--- src/rtl/wb_arb_pkg.sv ---
// Shared types and constants for the two-master Wishbone arbiter.
// The WB_ARB_TIMEOUT_EN build macro (see wishbone_bus_arbiter) uses WB_ARB_TIMEOUT_DATA.
package wb_arb_pkg;
    typedef enum logic {ARB_IDLE, ARB_BUSY} arb_state_t;
    typedef logic master_id_t;
    localparam logic [31:0] WB_ARB_TIMEOUT_DATA = 32'hDEADDEAD;
endpackage

--- src/rtl/wb_arb_picker.sv ---
// Combinational winner selection between the two masters.
// A lone requester always wins; ties go round-robin or to m1.
module wb_arb_picker
    import wb_arb_pkg::*;
#(
    parameter int ROUND_ROBIN = 1
) (
    input  logic [1:0] req,
    input  master_id_t rr_last,
    output master_id_t winner
);
    always_comb begin
        winner = req[1];
        if (&req) winner = (ROUND_ROBIN != 0) ? ~rr_last : 1'b1;
    end
endmodule

--- src/rtl/wishbone_bus_arbiter.sv ---
// Two-master Wishbone arbiter (m0 = fetch, m1 = LSU) with registered grant.
// Define WB_ARB_TIMEOUT_EN to enable the BUSY watchdog.
module wishbone_bus_arbiter
    import wb_arb_pkg::*;
#(
    parameter int ADDR_WIDTH     = 32,
    parameter int DATA_WIDTH     = 32,
    parameter int ROUND_ROBIN    = 1,
    parameter int TIMEOUT_CYCLES = 64
) (
    input  logic                    clk,
    input  logic                    reset,
    input  logic                    m0_strobe,
    input  logic                    m0_write_enable,
    input  logic [ADDR_WIDTH-1:0]   m0_address,
    input  logic [DATA_WIDTH-1:0]   m0_data_out,
    input  logic [DATA_WIDTH/8-1:0] m0_sel,
    output logic [DATA_WIDTH-1:0]   m0_data_in,
    output logic                    m0_ack,
    input  logic                    m1_strobe,
    input  logic                    m1_write_enable,
    input  logic [ADDR_WIDTH-1:0]   m1_address,
    input  logic [DATA_WIDTH-1:0]   m1_data_out,
    input  logic [DATA_WIDTH/8-1:0] m1_sel,
    output logic [DATA_WIDTH-1:0]   m1_data_in,
    output logic                    m1_ack,
    output logic                    s_cyc,
    output logic                    s_strobe,
    output logic                    s_write_enable,
    output logic [ADDR_WIDTH-1:0]   s_address,
    output logic [DATA_WIDTH-1:0]   s_data_out,
    output logic [DATA_WIDTH/8-1:0] s_sel,
    input  logic [DATA_WIDTH-1:0]   s_data_in,
    input  logic                    s_ack,
    output logic [1:0]              o_grant
);
    arb_state_t state_q, state_d;
    logic [1:0] grant_d;
    master_id_t rr_q, rr_d, winner, owner;
    logic       to_hit;

    logic [1:0]                   req, we, ack_vec;
    logic [1:0][ADDR_WIDTH-1:0]   addr;
    logic [1:0][DATA_WIDTH-1:0]   wdata, rdata;
    logic [1:0][DATA_WIDTH/8-1:0] sel;

    assign req   = {m1_strobe, m0_strobe};
    assign we    = {m1_write_enable, m0_write_enable};
    assign addr  = {m1_address, m0_address};
    assign wdata = {m1_data_out, m0_data_out};
    assign sel   = {m1_sel, m0_sel};
    assign owner = o_grant[1];

    wb_arb_picker #(.ROUND_ROBIN(ROUND_ROBIN)) u_picker (
        .req     (req),
        .rr_last (rr_q),
        .winner  (winner)
    );

    // Slave side follows the registered owner only, never a live strobe.
    assign s_write_enable = we[owner];
    assign s_address      = addr[owner];
    assign s_data_out     = wdata[owner];
    assign s_sel          = sel[owner];
    assign m0_ack         = ack_vec[0];
    assign m1_ack         = ack_vec[1];
    assign m0_data_in     = rdata[0];
    assign m1_data_in     = rdata[1];

`ifdef WB_ARB_TIMEOUT_EN
    localparam int CW = $clog2(TIMEOUT_CYCLES) + 1;
    logic [CW-1:0] cnt_q;

    always_ff @(posedge clk or posedge reset) begin
        if (reset)                  cnt_q <= '0;
        else if (state_q == ARB_IDLE) cnt_q <= '0;
        else                        cnt_q <= cnt_q + 1'b1;
    end

    assign to_hit = (state_q == ARB_BUSY) && (cnt_q == CW'(TIMEOUT_CYCLES - 1));
`else
    assign to_hit = 1'b0;
`endif

    always_ff @(posedge clk or posedge reset) begin
        if (reset) begin
            state_q <= ARB_IDLE;
            o_grant <= 2'b00;
            rr_q    <= 1'b1;
        end else begin
            state_q <= state_d;
            o_grant <= grant_d;
            rr_q    <= rr_d;
        end
    end

    always_comb begin
        state_d  = state_q;
        grant_d  = o_grant;
        rr_d     = rr_q;
        ack_vec  = '0;
        rdata    = '0;
        s_cyc    = 1'b0;
        s_strobe = 1'b0;
        case (state_q)
            ARB_IDLE: begin
                if (|req) begin
                    state_d = ARB_BUSY;
                    grant_d = winner ? 2'b10 : 2'b01;
                end
            end
            ARB_BUSY: begin
                s_cyc    = 1'b1;
                s_strobe = 1'b1;
                if (!req[owner]) begin
                    // Owner gave up: a late slave ack in this cycle is dropped.
                    state_d = ARB_IDLE;
                    grant_d = 2'b00;
                end else if (s_ack) begin
                    ack_vec[owner] = 1'b1;
                    rdata[owner]   = s_data_in;
                    state_d        = ARB_IDLE;
                    grant_d        = 2'b00;
                    rr_d           = owner;
                end else if (to_hit) begin
                    ack_vec[owner] = 1'b1;
                    rdata[owner]   = DATA_WIDTH'(WB_ARB_TIMEOUT_DATA);
                    state_d        = ARB_IDLE;
                    grant_d        = 2'b00;
                    rr_d           = owner;
                end
            end
            default: begin
                state_d = ARB_IDLE;
                grant_d = 2'b00;
            end
        endcase
    end
endmodule

--- config.mk ---
export PLATFORM = ihp-sg13g2
export DESIGN_NAME = wishbone_bus_arbiter
export DESIGN_NICKNAME = d
export VERILOG_FILES = /design/src/rtl/wb_arb_pkg.sv /design/src/rtl/wb_arb_picker.sv /design/src/rtl/wishbone_bus_arbiter.sv
export SDC_FILE = /design/constraint.sdc
export NUM_CORES = 1
export LEC_CHECK = 0
export ABC_AREA = 1
export BUFFER_PORTS_ARGS = -buffer_cell sg13g2_buf_2
export CAP_MARGIN = 20
export CORE_ASPECT_RATIO = 0.5
export CORE_MARGIN = 18
export CORE_UTILIZATION = 32
export DETAILED_ROUTE_END_ITERATION = 8
export GPL_TIMING_DRIVEN = 0
export PLACE_DENSITY = 0.89
export REMOVE_ABC_BUFFERS = 1
export SYNTH_ARGS = -nofsm -noshare
export SYNTH_HDL_FRONTEND = slang
export SYNTH_SLANG_ARGS = --single-unit
--- constraint.sdc ---
create_clock -name clk -period 1.25 [get_ports clk]
set_input_delay 0.1875 -clock clk [delete_from_list [all_inputs] [get_ports clk]]
set_output_delay 0.1875 -clock clk [all_outputs]
set_load 0.02 [all_outputs]
# ---- Word-level counts from Yosys, hierarchy flattened
# Cells that the tools add are included.
dict set report totals {
  reg_bits 4
  latchBits 0
  ramBits 0
  mem_bits_ro 0
  out_inout_bits 139
  n_memories 0
}
dict set report classes {
  addsub 0
  multipliers 0
  n_div 0
  magnitude_cmp 2
  n_eq_ne 2
  shifts 0
  muxes 32
  n_bitwise 3
  n_reduce_logical 5
}
# op n
set op_table {}
lappend op_table {{64-bit 2-to-1 mux} 3}
lappend op_table {{32-bit 2-to-1 mux} 5}
lappend op_table {{64-bit bitwise AND} 1}
lappend op_table {{32-bit demux with 1-bit select} 1}
lappend op_table {{2-bit 2-to-1 mux} 7}
lappend op_table {{1-bit 2-to-1 mux} 11}
lappend op_table {{4-bit 2-to-1 mux} 2}
lappend op_table {{2-bit one-hot mux with 2 select lines} 1}
lappend op_table {{2-bit AND reduction} 2}
lappend op_table {{3-bit inequality test, second input constant} 1}
lappend op_table {{3-bit AND reduction} 1}
lappend op_table {{1-bit by 2-bit < comparator with 1-bit output, second input constant} 1}
lappend op_table {{2-bit inequality test, second input constant} 1}
lappend op_table {{1-bit NOT} 2}
lappend op_table {{1-bit one-hot mux with 2 select lines} 1}
lappend op_table {{2-bit OR reduction} 1}
lappend op_table {{1-bit demux with 1-bit select} 1}
lappend op_table {{1-bit greater-or-equal comparator, second input constant} 1}
lappend op_table {{1-bit logical AND} 1}

# ---- Logic depth before layout (Yosys ltp)
# Gate-level depths: netlist of the first run.
dict set report depth {
  ltp_word 8
  ltp_mapped 8
  mapped_depth_nobuf 7
}

# ---- Modules after synthesis
# From an unflattened synthesis of the first run, not the netlist that was laid out.
dict set report unflattened {
  hier_cells 213
  area_unflattened_um2 2681.7
}
# module instances cells_each area_each_um2 seq_area_each_um2
set by_module_without_submodules {}
lappend by_module_without_submodules {wishbone_bus_arbiter 1 211 2659.9 196.0}
lappend by_module_without_submodules {wb_arb_picker 1 2 21.8 0.0}

# ---- Worst setup path before layout of the first run
# No wires, ideal clock.
dict set report synth_path {
  path_type {flip-flop to output port}
  start {register o_grant[1]}
  end {output port m0_data_in[23]}
  t_arrival_ns 0.836
  required_ns 1.062
  slack_ns 0.227
  path_stages_with_launch 8
  n_path_buf 2
  path_cell_list {dfrbpq_1 -> buf_8 -> inv_4 -> nand2_2 -> nor2_2 -> inv_4 -> buf_8 -> nor2_1}
}
dict set report synth_between {
  elab_chain_cells 8
}
# element line_no
set synth_rtl {}
lappend synth_rtl {{start: declaration} wishbone_bus_arbiter.sv:35} ;# output logic [1:0] o_grant
lappend synth_rtl {{start signal: assignment} wishbone_bus_arbiter.sv:92} ;# o_grant <= grant_d;
lappend synth_rtl {{1-bit by 2-bit < comparator with 1-bit output or 1-bit greater-or-equal comparator (tied branches)} --}
lappend synth_rtl {{1-bit logical AND} --}
lappend synth_rtl {{32-bit 2-to-1 mux} --}
lappend synth_rtl {{32-bit demux with 1-bit select} --}
lappend synth_rtl {{64-bit bitwise AND (no line)} --}
lappend synth_rtl {{64-bit 2-to-1 mux} wishbone_bus_arbiter.sv:119} ;# end else if (s_ack) begin
lappend synth_rtl {{64-bit 2-to-1 mux *} wishbone_bus_arbiter.sv:115} ;# if (!req[owner]) begin
lappend synth_rtl {{64-bit 2-to-1 mux *} wishbone_bus_arbiter.sv:105} ;# case (state_q)
lappend synth_rtl {{end: declaration} wishbone_bus_arbiter.sv:18} ;# output logic [DATA_WIDTH-1:0] m0_data_in,
# Mark *: on every way between the ends. The rest lies on a longest branch, timed or not. The select of a mux whose other input is x is not followed.

# ---- Final worst setup path of the first run
dict set report layout_path {
  start {register o_grant[1]}
  end {output port m0_data_in[3]}
}
# Same word-level chain as after synthesis.

==> impl_summary.log, run 1 <==
[metrics] non-filler instance count after layout: 552
[metrics] final cell utilization of the core: 79.0%
[metrics] most numerous cell on the critical path: sg13g2_buf_16
[metrics] detailed placement HPWL: 15,200 µm
[metrics] period utilisation layout: 98.8%
[metrics] Setup CP Type: flop to output pin
[metrics] CTS Hold Bufs: 0
[metrics] mean cell area of the mapped netlist: 12.6 µm²
[metrics] longest individual stage delay on the worst path: 0.20 ns
[metrics] endpoint of the worst hold path: state_q$_DFF_PP0_
[metrics] Max Clock Skew: 0.000736 ns
[metrics] routed wire length per instance: 30.8 µm
[metrics] wire length reported by the detailed router: 17,000 µm
[metrics] R2R Setup Slk: 0.31 ns
[metrics] Final Slew Violations: 0
[metrics] Min-Delay Startpoint: s_ack
[metrics] ys flop type: sg13g2_dfrbpq_1
[metrics] FF+latch count, synth: 4
[metrics] min-delay worst type: input port to flop
[metrics] combined global-route utilization of all metal layers: 12.5%
[metrics] end of the worst register-to-register path: rr_q$_DFFE_PP1P_
[metrics] placement-stage worst setup slack: -0.411 ns
[metrics] worst hold path cell count: 4
[metrics] count of TritonRoute iterations in the first routing pass: 4
[metrics] Worst EP arrival: 1.05 ns
[metrics] root buf cell: sg13g2_buf_4
[metrics] cell accounting for the most synthesized area: sg13g2_mux2_1
[metrics] total congestion overflow: 0
[metrics] violation count after the first detailed-route iteration: 197
[metrics] setup repair after global routing missed its margin: true
[metrics] horizontal extent of the die: 165 µm
[metrics] Final WS setup: 0.0155 ns
[metrics] post-layout min period: 1.23 ns
[metrics] Synth area leaders: sg13g2_mux2_1 (47%), sg13g2_nor2_2 (14%), sg13g2_nor2_1 (9.0%), sg13g2_inv_1 (7.5%), sg13g2_dfrbpq_1 (7.3%)
[metrics] maximum vdd drop: 0.00749 V
[metrics] number of levels the H-tree was split into: 1
[metrics] Longest Clk Path Bufs: 2
[metrics] chain of cells forming the critical path: buf_8 > buf_16 > inv_8 > nand2_2 > nor2_2 > inv_4 > buf_16 > buf_16 > nor2_2 > buf_8
[metrics] final hold violation count: 0
[metrics] number of filler instances in the final layout: 343
[metrics] total setup violations reported at the end of the flow: 0
[metrics] via count: 2,638
[metrics] detailed-route DRC error count: 0
[metrics] critical path fanouts, max: 8
[metrics] final-stage net count: 729
[metrics] Least-Margin Pin Slew: 0.161 ns
[metrics] critical path startpoint category: flop
[metrics] Worst slew margin: 93.6%
[metrics] largest net degree at the start of global routing: 9
[metrics] total number of clock tree sinks: 4
[metrics] number of antenna-violating nets in the routed design: 0
[metrics] hold slack: 0.296 ns
[metrics] power density over cell area: 420 mW/mm²
[metrics] share of the synthesized area in the top cell type: 46.9%
[metrics] count of standard-cell rows: 16
[metrics] Chip Height: 101 µm
[metrics] Syn-to-layout area delta: 130%
[metrics] pins over their fanout limit: 0
[metrics] clock latency reported for the late side of the worst-skew pair: 0.15 ns
[metrics] cell area after synthesis: 0.00267 mm²
[metrics] Worst Path Required: 1.06 ns
[metrics] total cell area at the placement stage: 0.00543 mm²
[metrics] weighted congestion reported at the end of routability-driven placement: 0.591
[metrics] total negative slack: 0 ns
[metrics] Distinct cells, synth: 15
[metrics] effective utilization at floorplan: 34.3%
[metrics] number of top-level design ports: 314
[metrics] synthesized netlist cell count: 212
[metrics] antenna violations before repair: 0
[metrics] wire length of the first global-routing pass: 22,100 µm
[metrics] cell types with the highest counts after synthesis: sg13g2_mux2_1 (69), sg13g2_inv_1 (37), sg13g2_nor2_2 (34)
[metrics] IO buf count: 313
[metrics] CTS buffer count: 3
[metrics] total power: 2.58 mW
[metrics] Critical Path End Type: output pin
[metrics] area of the die: 0.0166 mm²
[metrics] number of global-route vias before repair: 2,496
[metrics] Max Clk Rate: 810 MHz
[metrics] area of all placed cells without fillers: 0.00615 mm²
[metrics] R2R depth: 8
[metrics] placed insts: 532
[metrics] cell leakage power: 172 nW
[metrics] layout cell share with drive strength beyond 1: 70.7%
[metrics] library cell with the highest instance count after synthesis: sg13g2_mux2_1
[metrics] number of tap cells inserted: 0
[metrics] Core Region: 0.00778 mm²
[metrics] proportion of synthesized chip area in sequential cells: 7.34%
[metrics] Max Cap Violations: 0
[metrics] ANT cells: 0
[metrics] vias per std cell: 4.78
[metrics] run status: complete, no violations
[metrics] synthesis warning total: 1
[metrics] clock transition at the registers of the reported paths: 0.03 ns
[metrics] worst reg2reg startpoint: o_grant[1]$_DFFE_PP0P_
[metrics] slowest cell on the critical path: sg13g2_dfrbpq_2
[metrics] CTS tree: done
critical path, delay by kind of cell (launching register included):
family | cells | cell delay [ns]
flops | 1 | 0.20
buf+inv | 7 | 0.48
simple gates | 3 | 0.21
cells in the final DEF (no fill, tap or decap):
| cell | Yosys | routed |
|---|---|---|
| sg13g2_a21oi_1 | 2 | 2 |
| sg13g2_buf_1 | 1 | 20 |
| sg13g2_buf_16 | 0 | 7 |
| sg13g2_buf_2 | 7 | 309 |
| sg13g2_buf_4 | 0 | 7 |
| sg13g2_buf_8 | 7 | 12 |
| sg13g2_dfrbpq_1 | 4 | 3 |
| sg13g2_dfrbpq_2 | 0 | 1 |
| sg13g2_inv_1 | 37 | 37 |
| sg13g2_inv_4 | 3 | 2 |
| sg13g2_inv_8 | 0 | 1 |
| sg13g2_mux2_1 | 69 | 69 |
| sg13g2_nand2_1 | 9 | 9 |
| sg13g2_nand2_2 | 2 | 2 |
| sg13g2_nand2b_1 | 2 | 2 |
| sg13g2_nand3_1 | 1 | 1 |
| sg13g2_nor2_1 | 33 | 18 |
| sg13g2_nor2_2 | 34 | 49 |
| sg13g2_o21ai_1 | 1 | 1 |
repair_timing:
action                     in CTS  in global routing
pin swaps                       3                  7
hold endpoints to repair        0                  0
setup endpoints to repair      97                 70
setup buffers                  14                  6
gates resized for setup        42                 33
layer usage:
metal / vias up / share of wire (%) / wire, µm / track usage [%]
Metal2: 1180 / 57 / 9740 / 36.4
Metal5: - / 0.018 / 3 / 0
Metal4: 4 / 4.8 / 819 / 0.610
Metal1: 1343 / - / - / -
Metal3: 111 / 38 / 6420 / 15.9
power breakdown:
group | switching (mW) | internal (mW)
clock network | 0.0309 | 0.0869
logic | 1.05 | 1.15
registers | 0.0229 | 0.236
kinds of logic (layout without fill, tap and decap cells):
logic type             count (synthesis)  in the layout  share of synthesized area (%)
DFF                                    4              4                           7.34
muxes                                 69             69                           46.9
and+or+nand+nor                       81             81                           27.1
buffers and inverters                 55            395                           17.6
AOI/OAI and AO/OA                      3              3                           1.02
cell type report:
cell class | instances | area [µm²] | share of cell area [%]
Clock buffer | 3 | 43.5 | 0.708
Inverter | 40 | 241 | 3.93
Multi-Input combinational cell | 153 | 2060 | 33.5
Sequential cell | 4 | 198 | 3.22
Timing Repair Buffer | 352 | 3610 | 58.7
sequential cells by signal, indices dropped and copies added, names as in the netlist:
signal / flops
state_q: 1
rr_q: 1
o_grant: 2
worst max path at each step:
stage / cells after the start / startpoint / slack (ns) / to
CTS: 9 / o_grant[1]$_DFFE_PP0P_ / 0.002 / m0_data_in[11]
detailed placement: 9 / o_grant[1]$_DFFE_PP0P_ / -0.41 / m1_data_in[19]
floorplan: 4 / o_grant[1]$_DFFE_PP0P_ / -0.99 / m1_data_in[0]
global route: 10 / o_grant[1]$_DFFE_PP0P_ / -0.03 / m0_data_in[3]
finish: 10 / o_grant[1]$_DFFE_PP0P_ / 0.02 / m0_data_in[3]
global placement: 5 / o_grant[1]$_DFFE_PP0P_ / -1.24 / m1_data_in[19]
(Power assumes the default switching activity.)
==> run 2: changes to the inputs <==
Settings changed: RECOVER_POWER from default to 100.
==> run 2 against run 1 <==
Compared with the run above:
- non-clock buffer count unchanged
- cell area about the same
- via count about the same
- utilization about the same
- wire length about the same
- maximum frequency down 0.17%
- worst hold slack better by 0.0013 ns
- count of clock-buffer cells in the layout unchanged
- register-to-register slack about the same
- sequential cell count unchanged
- critical path type unchanged
- critical endpoint is now s_address[9]
- largest cell class unchanged
- highest routed layer unchanged
==> impl_summary.log, run 2 (synthesis results as in run 1) <==
[metrics] Critical Path End: s_address[9] (was m0_data_in[3])
[metrics] Syn-to-layout area delta: 130% (about the same)
[metrics] Max Clk Rate: 809 MHz (was 810 MHz)
[metrics] detailed-route DRC error count: 0 (unchanged)
[metrics] wire length on Metal2: 9710 µm (was 9740 µm)
[metrics] Critical Path Stages: 5 (was 10)
[metrics] number of levels the H-tree was split into: 1 (unchanged)
[metrics] setup repair after global routing missed its margin: true (unchanged)
[metrics] Buffers & Inverters on Critical Path: 4 (was 7)
[metrics] number of filler instances in the final layout: 344 (was 343)
[metrics] Least-Margin Pin Slew: 0.161 ns (unchanged)
[metrics] CTS buffer count: 3 (unchanged)
[metrics] Max Cap Violations: 0 (unchanged)
[metrics] count of standard-cell rows: 16 (unchanged)
[metrics] wire length reported by the detailed router: 17,000 µm (about the same)
[metrics] DR WL Metal3: 6420 µm (about the same)
[metrics] routed wire length per instance: 30.8 µm (about the same)
[metrics] critical path startpoint category: flop (unchanged)
[metrics] Setup CP Type: flop to output pin (unchanged)
[metrics] run status: complete, no violations (unchanged)
[metrics] Worst EP arrival: 1.05 ns (about the same)
[metrics] period utilisation layout: 98.9% (was 98.8%)
[metrics] Crit path max-delay family: buffers and inverters (unchanged)
[metrics] number of top-level design ports: 314 (unchanged)
[metrics] violation count after the first detailed-route iteration: 165 (was 197)
[metrics] antenna violations before repair: 0 (unchanged)
[metrics] critical path fanouts, max: 8 (unchanged)
[metrics] number of global-route vias before repair: 2,496 (unchanged)
[metrics] final hold violation count: 0 (unchanged)
[metrics] hold slack: 0.297 ns (was 0.296 ns)
[metrics] Top Metal Used: Metal5 (unchanged)
[metrics] combined global-route utilization of all metal layers: 12.5% (unchanged)
[metrics] via count: 2,640 (was 2,638)
[metrics] Worst slew margin: 93.6% (unchanged)
[metrics] Core Region: 0.00778 mm² (unchanged)
[metrics] clock latency reported for the late side of the worst-skew pair: 0.15 ns (about the same)
[metrics] cell leakage power: 172 nW (about the same)
[metrics] worst reg2reg startpoint: o_grant[1]$_DFFE_PP0P_ (unchanged)
[metrics] weighted congestion reported at the end of routability-driven placement: 0.591 (unchanged)
[metrics] layout cell share with drive strength beyond 1: 70.5% (was 70.7%)
[metrics] max FFs per register: 2 (unchanged)
[metrics] R2R depth: 8 (unchanged)
[metrics] first element of the critical path: o_grant[1]$_DFFE_PP0P_ (unchanged)
[metrics] longest individual stage delay on the worst path: 0.20 ns (about the same)
[metrics] total congestion overflow: 0 (unchanged)
[metrics] Longest Clk Path Bufs: 2 (unchanged)
[metrics] Critical Path End Type: output pin (unchanged)
[metrics] detailed placement HPWL: 15,200 µm (unchanged)
[metrics] maximum vdd drop: 0.00751 V (was 0.00749 V)
[metrics] WL Metal4: 850 µm (was 819 µm)
[metrics] number of tap cells inserted: 0 (unchanged)
[metrics] Final WS setup: 0.0134 ns (was 0.0155 ns)
[metrics] final-stage net count: 729 (unchanged)
[metrics] chain of cells forming the critical path: buf_1 > buf_8 > buf_4 > mux2_1 > buf_2 (was buf_8 > buf_16 > inv_8 > nand2_2 > nor2_2 > inv_4 > buf_16 > buf_16 > nor2_2 > buf_8)
[metrics] Chip Height: 101 µm (unchanged)
[metrics] pins over their fanout limit: 0 (unchanged)
[metrics] R2R Setup Slk: 0.31 ns (about the same)
[metrics] total setup violations reported at the end of the flow: 0 (unchanged)
[metrics] vias per std cell: 4.78 (about the same)
[metrics] CTS Hold Bufs: 0 (unchanged)
[metrics] horizontal extent of the die: 165 µm (unchanged)
[metrics] CTS tree: done (unchanged)
[metrics] effective utilization at floorplan: 34.3% (unchanged)
[metrics] slowest cell on the critical path: sg13g2_dfrbpq_2 (unchanged)
[metrics] root buf cell: sg13g2_buf_4 (unchanged)
[metrics] area of all placed cells without fillers: 0.00615 mm² (about the same)
[metrics] Max Clock Skew: 0.000739 ns (was 0.000736 ns)
[metrics] min-delay worst type: input port to flop (unchanged)
[metrics] Final Slew Violations: 0 (unchanged)
[metrics] largest net degree at the start of global routing: 9 (unchanged)
[metrics] power density over cell area: 420 mW/mm² (about the same)
[metrics] top flop regs: o_grant: 2 flops, rr_q: 1 flops, state_q: 1 flops (unchanged)
[metrics] most common cell after layout, fill and taps aside: sg13g2_buf_2 (unchanged)
[metrics] most used cells in the layout excluding fill and tap cells: sg13g2_buf_2 (308), sg13g2_mux2_1 (69), sg13g2_nor2_2 (49) (was sg13g2_buf_2 (309), sg13g2_mux2_1 (69), sg13g2_nor2_2 (49))
[metrics] area of the die: 0.0166 mm² (unchanged)
[metrics] end of the worst register-to-register path: rr_q$_DFFE_PP1P_ (unchanged)
[metrics] placement-stage worst setup slack: -0.411 ns (unchanged)
[metrics] number of antenna-violating nets in the routed design: 0 (unchanged)
[metrics] total number of clock tree sinks: 4 (unchanged)
[metrics] Worst Path Required: 1.06 ns (about the same)
[metrics] ANT cells: 0 (unchanged)
[metrics] IO buf count: 313 (unchanged)
[metrics] wire length of the first global-routing pass: 22,100 µm (unchanged)
[metrics] count of TritonRoute iterations in the first routing pass: 5 (was 4)
[metrics] placed insts: 532 (unchanged)
[metrics] total cell area at the placement stage: 0.00543 mm² (unchanged)
[metrics] post-layout min period: 1.24 ns (was 1.23 ns)
[metrics] non-filler instance count after layout: 552 (unchanged)
[metrics] clock transition at the registers of the reported paths: 0.03 ns (about the same)
[metrics] register bank with the most flops: o_grant (unchanged)
run 2: cell types whose count changed in the layout (fill, tap and decap cells not counted):
cell          delta
sg13g2_buf_1     +1
sg13g2_buf_2     -1
run 2: layout make-up:
class / count / area, µm² / area share (%)
flip-flops and latches: 4 / 198 / 3.22
multi-input cells: 153 / 2060 / 33.5
inverters: 40 / 241 / 3.93
repair buffers: 352 / 3610 / 58.7
clock buffers: 3 / 43.5 / 0.709
run 2: tightest hold or removal path: stages:
cell and delay, ns:
sg13g2_buf_2 0.06, sg13g2_nor2_1 0.05, sg13g2_nand2_1 0.06, sg13g2_nand2b_1 0.06
run 2: worst min path at each step:
stage	start	end	slack, ns	depth (start not counted)
detailed placement	o_grant[0]$_DFFE_PP0P_	o_grant[0]$_DFFE_PP0P_	0.30	2
finish	s_ack	state_q$_DFF_PP0_	0.30	4
floorplan	rr_q$_DFFE_PP1P_	rr_q$_DFFE_PP1P_	0.28	2
CTS	s_ack	state_q$_DFF_PP0_	0.26	4
global placement	o_grant[0]$_DFFE_PP0P_	o_grant[0]$_DFFE_PP0P_	0.28	2
global route	m0_strobe	o_grant[1]$_DFFE_PP0P_	0.31	4
run 2: what timing repair did:
action | in CTS | in global routing
setup buffers | 14 | 6
pin swaps | 3 | 7
setup endpoints to repair | 97 | 70
resized for setup | 42 | 33
run 2: layer usage:
| metal | track usage, % | vias to the layer above |
|---|---|---|
| Metal1 | - | 1342 |
| Metal2 | 36.4 | 1176 |
| Metal3 | 15.9 | 118 |
| Metal4 | 0.610 | 4 |
| Metal5 | 0 | - |
run 2: power by group:
part | switching (mW) | internal (mW) | total (mW)
clock | 0.0309 | 0.0869 | 0.118
combinational | 1.05 | 1.15 | 2.20
sequential | 0.0226 | 0.236 | 0.259
total | 1.10 | 1.47 | 2.58
run 2: per-stage QoR:
stage	utilization, %	TNS [ns]	total power, mW
2_1_floorplan	-	-93.49	1.54
3_3_place_gp	67.8	-134.43	2.33
3_5_place_dp	69.8	-13.91	2.19
4_1_cts	74.7	0	2.47
5_1_grt	79.0	-0.327	2.71
6_report	79.0	0	2.58
==> run 3: changes to the inputs <==
Settings changed: CELL_PAD_IN_SITES_DETAIL_PLACEMENT from default to 1, CELL_PAD_IN_SITES_GLOBAL_PLACEMENT from default to 1, CORE_UTILIZATION 32 to 19, PLACE_DENSITY 0.89 to default, PLACE_DENSITY_LB_ADDON from default to 0.1.
==> run 3 against run 2 <==
Compared with the run above:
- via count is 6.1% lower
- maximum frequency is 4.0% higher
- worst setup slack better by 0.047 ns
- clock skew is 0.00058 ns lower
- die area is 47% higher
- global-route usage is 3.4 points lower
- register-to-register slack better by 0.10 ns
- sequential power hardly changed
- critical endpoint is now s_address[4]
==> impl_summary.log, run 3 (synthesis results as in run 1) <==
[metrics] number of tap cells inserted: 0 (unchanged)
[metrics] wire length reported by the detailed router: 17,700 µm (was 17,000 µm)
[metrics] top flop regs: o_grant: 2 flops, rr_q: 1 flops, state_q: 1 flops (unchanged)
[metrics] pins over their fanout limit: 0 (unchanged)
[metrics] total setup violations reported at the end of the flow: 0 (unchanged)
[metrics] Core Region: 0.0133 mm² (was 0.00778 mm²)
[metrics] power spent charging and discharging nets: 1.08 mW (was 1.10 mW)
[metrics] vias per std cell: 4.61 (was 4.78)
[metrics] hold slack: 0.282 ns (was 0.297 ns)
[metrics] layout cell share with drive strength beyond 1: 69.1% (was 70.5%)
[metrics] CTS tree: done (unchanged)
[metrics] Least-Margin Pin Slew: 0.229 ns (was 0.161 ns)
[metrics] post-layout min period: 1.19 ns (was 1.24 ns)
[metrics] critical path startpoint category: flop (unchanged)
[metrics] combined global-route utilization of all metal layers: 9.12% (was 12.5%)
[metrics] DR WL Metal3: 8290 µm (was 6420 µm)
[metrics] wire length of the first global-routing pass: 23,700 µm (was 22,100 µm)
[metrics] min-delay worst type: flop to flop (was input port to flop)
[metrics] final hold violation count: 0 (unchanged)
[metrics] cell leakage power: 469 nW (was 172 nW)
[metrics] root buf cell: sg13g2_buf_8 (was sg13g2_buf_4)
[metrics] max FFs per register: 2 (unchanged)
[metrics] clock latency reported for the late side of the worst-skew pair: 0.12 ns (was 0.15 ns)
[metrics] most common cell after layout, fill and taps aside: sg13g2_buf_2 (unchanged)
[metrics] Longest Clk Path Bufs: 2 (unchanged)
[metrics] share of total power in the clock network: 8.7% (was 4.6%)
[metrics] Worst Path Required: 1.06 ns (about the same)
[metrics] count of TritonRoute iterations in the first routing pass: 4 (was 5)
[metrics] Max Cap Violations: 0 (unchanged)
[metrics] total power: 2.51 mW (was 2.58 mW)
[metrics] setup repair after global routing missed its margin: true (unchanged)
[metrics] total congestion overflow: 0 (unchanged)
[metrics] relative contribution of combinational cells to total power: 80.9% (was 85.4%)
[metrics] Max Clk Rate: 841 MHz (was 809 MHz)
[metrics] detailed placement HPWL: 16,600 µm (was 15,200 µm)
[metrics] Setup CP Type: flop to output pin (unchanged)
[metrics] most used cells in the layout excluding fill and tap cells: sg13g2_buf_2 (315), sg13g2_mux2_1 (69), sg13g2_inv_1 (37) (was sg13g2_buf_2 (308), sg13g2_mux2_1 (69), sg13g2_nor2_2 (49))
[metrics] register bank with the most flops: o_grant (unchanged)
[metrics] Final WS setup: 0.0605 ns (was 0.0134 ns)
[metrics] wire length on Metal2: 9310 µm (was 9710 µm)
[metrics] Syn-to-layout area delta: 111% (was 130%)
[metrics] Chip Height: 120 µm (was 101 µm)
[metrics] placement-stage worst setup slack: -0.306 ns (was -0.411 ns)
[metrics] final-stage net count: 714 (was 729)
[metrics] longest individual stage delay on the worst path: 0.20 ns (about the same)
[metrics] total number of clock tree sinks: 4 (unchanged)
[metrics] number of antenna-violating nets in the routed design: 0 (unchanged)
[metrics] final cell utilization of the core: 42.5% (was 79.0%)
[metrics] number of levels the H-tree was split into: 1 (unchanged)
[metrics] Max Clock Skew: 0.000155 ns (was 0.000739 ns)
[metrics] slowest cell on the critical path: sg13g2_dfrbpq_2 (unchanged)
[metrics] clock transition at the registers of the reported paths: 0.02 ns (was 0.03 ns)
[metrics] run status: complete, no violations (unchanged)
[metrics] area of all placed cells without fillers: 0.00564 mm² (was 0.00615 mm²)
[metrics] Crit path max-delay family: buffers and inverters (unchanged)
[metrics] total cell area at the placement stage: 0.00543 mm² (unchanged)
[metrics] area of the die: 0.0244 mm² (was 0.0166 mm²)
[metrics] number of global-route vias before repair: 2,717 (was 2,496)
[metrics] maximum vdd drop: 0.00737 V (was 0.00751 V)
[metrics] violation count after the first detailed-route iteration: 62 (was 165)
[metrics] horizontal extent of the die: 204 µm (was 165 µm)
[metrics] largest net degree at the start of global routing: 9 (unchanged)
[metrics] Worst EP arrival: 1.00 ns (was 1.05 ns)
[metrics] power density over cell area: 444 mW/mm² (was 420 mW/mm²)
[metrics] fraction of power spent switching nets: 43.1% (was 42.8%)
[metrics] number of top-level design ports: 314 (unchanged)
[metrics] via count: 2,478 (was 2,640)
[metrics] weighted congestion reported at the end of routability-driven placement: 0.670 (was 0.591)
[metrics] Buffers & Inverters on Critical Path: 4 (unchanged)
[metrics] portion of total power attributed to sequential cells: 10.4% (was 10.0%)
[metrics] detailed-route DRC error count: 0 (unchanged)
[metrics] Worst slew margin: 90.9% (was 93.6%)
[metrics] WL Metal4: 54 µm (was 850 µm)
[metrics] chain of cells forming the critical path: buf_2 > buf_4 > buf_4 > mux2_1 > buf_2 (was buf_1 > buf_8 > buf_4 > mux2_1 > buf_2)
[metrics] CTS buffer count: 3 (unchanged)
[metrics] count of standard-cell rows: 21 (was 16)
[metrics] routed wire length per instance: 32.9 µm (was 30.8 µm)
[metrics] antenna violations before repair: 0 (unchanged)
[metrics] effective utilization at floorplan: 20.1% (was 34.3%)
[metrics] IO buf count: 313 (unchanged)
[metrics] ANT cells: 0 (unchanged)
[metrics] Critical Path End Type: output pin (unchanged)
[metrics] critical path fanouts, max: 8 (unchanged)
[metrics] Final Slew Violations: 0 (unchanged)
[metrics] period utilisation layout: 95.2% (was 98.9%)
[metrics] internal power component: 1.42 mW (was 1.47 mW)
run 3: cell types whose count changed in the layout (fill, tap and decap cells not counted), sizes merged:
| cell | previous run | this run |
|---|---|---|
| buf | 355 | 340 |
run 3: worst paths after layout:
kind | cells past startpoint | startpoint | to | slack [ns]
worst max register to register | 7 | o_grant[1]$_DFFE_PP0P_ | rr_q$_DFFE_PP1P_ | 0.41
worst min-delay path | 2 | o_grant[0]$_DFFE_PP0P_ | o_grant[0]$_DFFE_PP0P_ | 0.28
worst max-delay path | 5 | o_grant[1]$_DFFE_PP0P_ | s_address[4] | 0.06
max in group asynchronous | 2 | reset | o_grant[0]$_DFFE_PP0P_ | 0.89
worst min register to register | 2 | o_grant[0]$_DFFE_PP0P_ | o_grant[0]$_DFFE_PP0P_ | 0.28
min in group asynchronous | 2 | reset | o_grant[1]$_DFFE_PP0P_ | 0.34
run 3: routing by layer:
layer / up-vias / track usage [%] / part of all wire (%)
Metal1: 1313 / - / -
Metal2: 1147 / 22.5 / 53
Metal3: 18 / 15.0 / 47
Metal4: 0 / 0 / 0.31
Metal5: - / 0 / 0
run 3: final cells by class:
type                       count  area, µm²
fill                        1049       7620
clock buffer                   3       70.8
sequential                     4        198
multi-input combinational    153       2010
timing repair buffer         337       3130
inverter                      40        234
run 3: worst reg2reg max path: cells and delay by family (launching register included):
kind                   cells  stage delay [ns]
and+or+nand+nor            2             0.14
AOI/OAI and AO/OA          1             0.07
DFF                        1             0.19
buffers and inverters      4             0.30
run 3: timing repair:
action                                  CTS  global route
endpoints found under the setup margin   69            68
setup buffers                             1             2
hold buffers                              0             0
gates resized for setup                  26             6
pin swaps                                 1             2
run 3: power by group through the flow:
stage | combinational (mW) | clock (mW) | sequential, mW
6_report | 2.03 | 0.217 | 0.260
3_5_place_dp | 1.96 | 0 | 0.257
3_3_place_gp | 1.97 | 0 | 0.439
5_1_grt | 2.15 | 0.230 | 0.267
2_1_floorplan | 1.14 | 0 | 0.408
4_1_cts | 2.02 | 0.219 | 0.258
run 3: through the flow:
step,cells,setup TNS (ns)
floorplan,197,-93.49
global placement,510,-153.17
detailed placement,532,-7.27
CTS,535,0
global route,537,-0.0169
finish,537,0
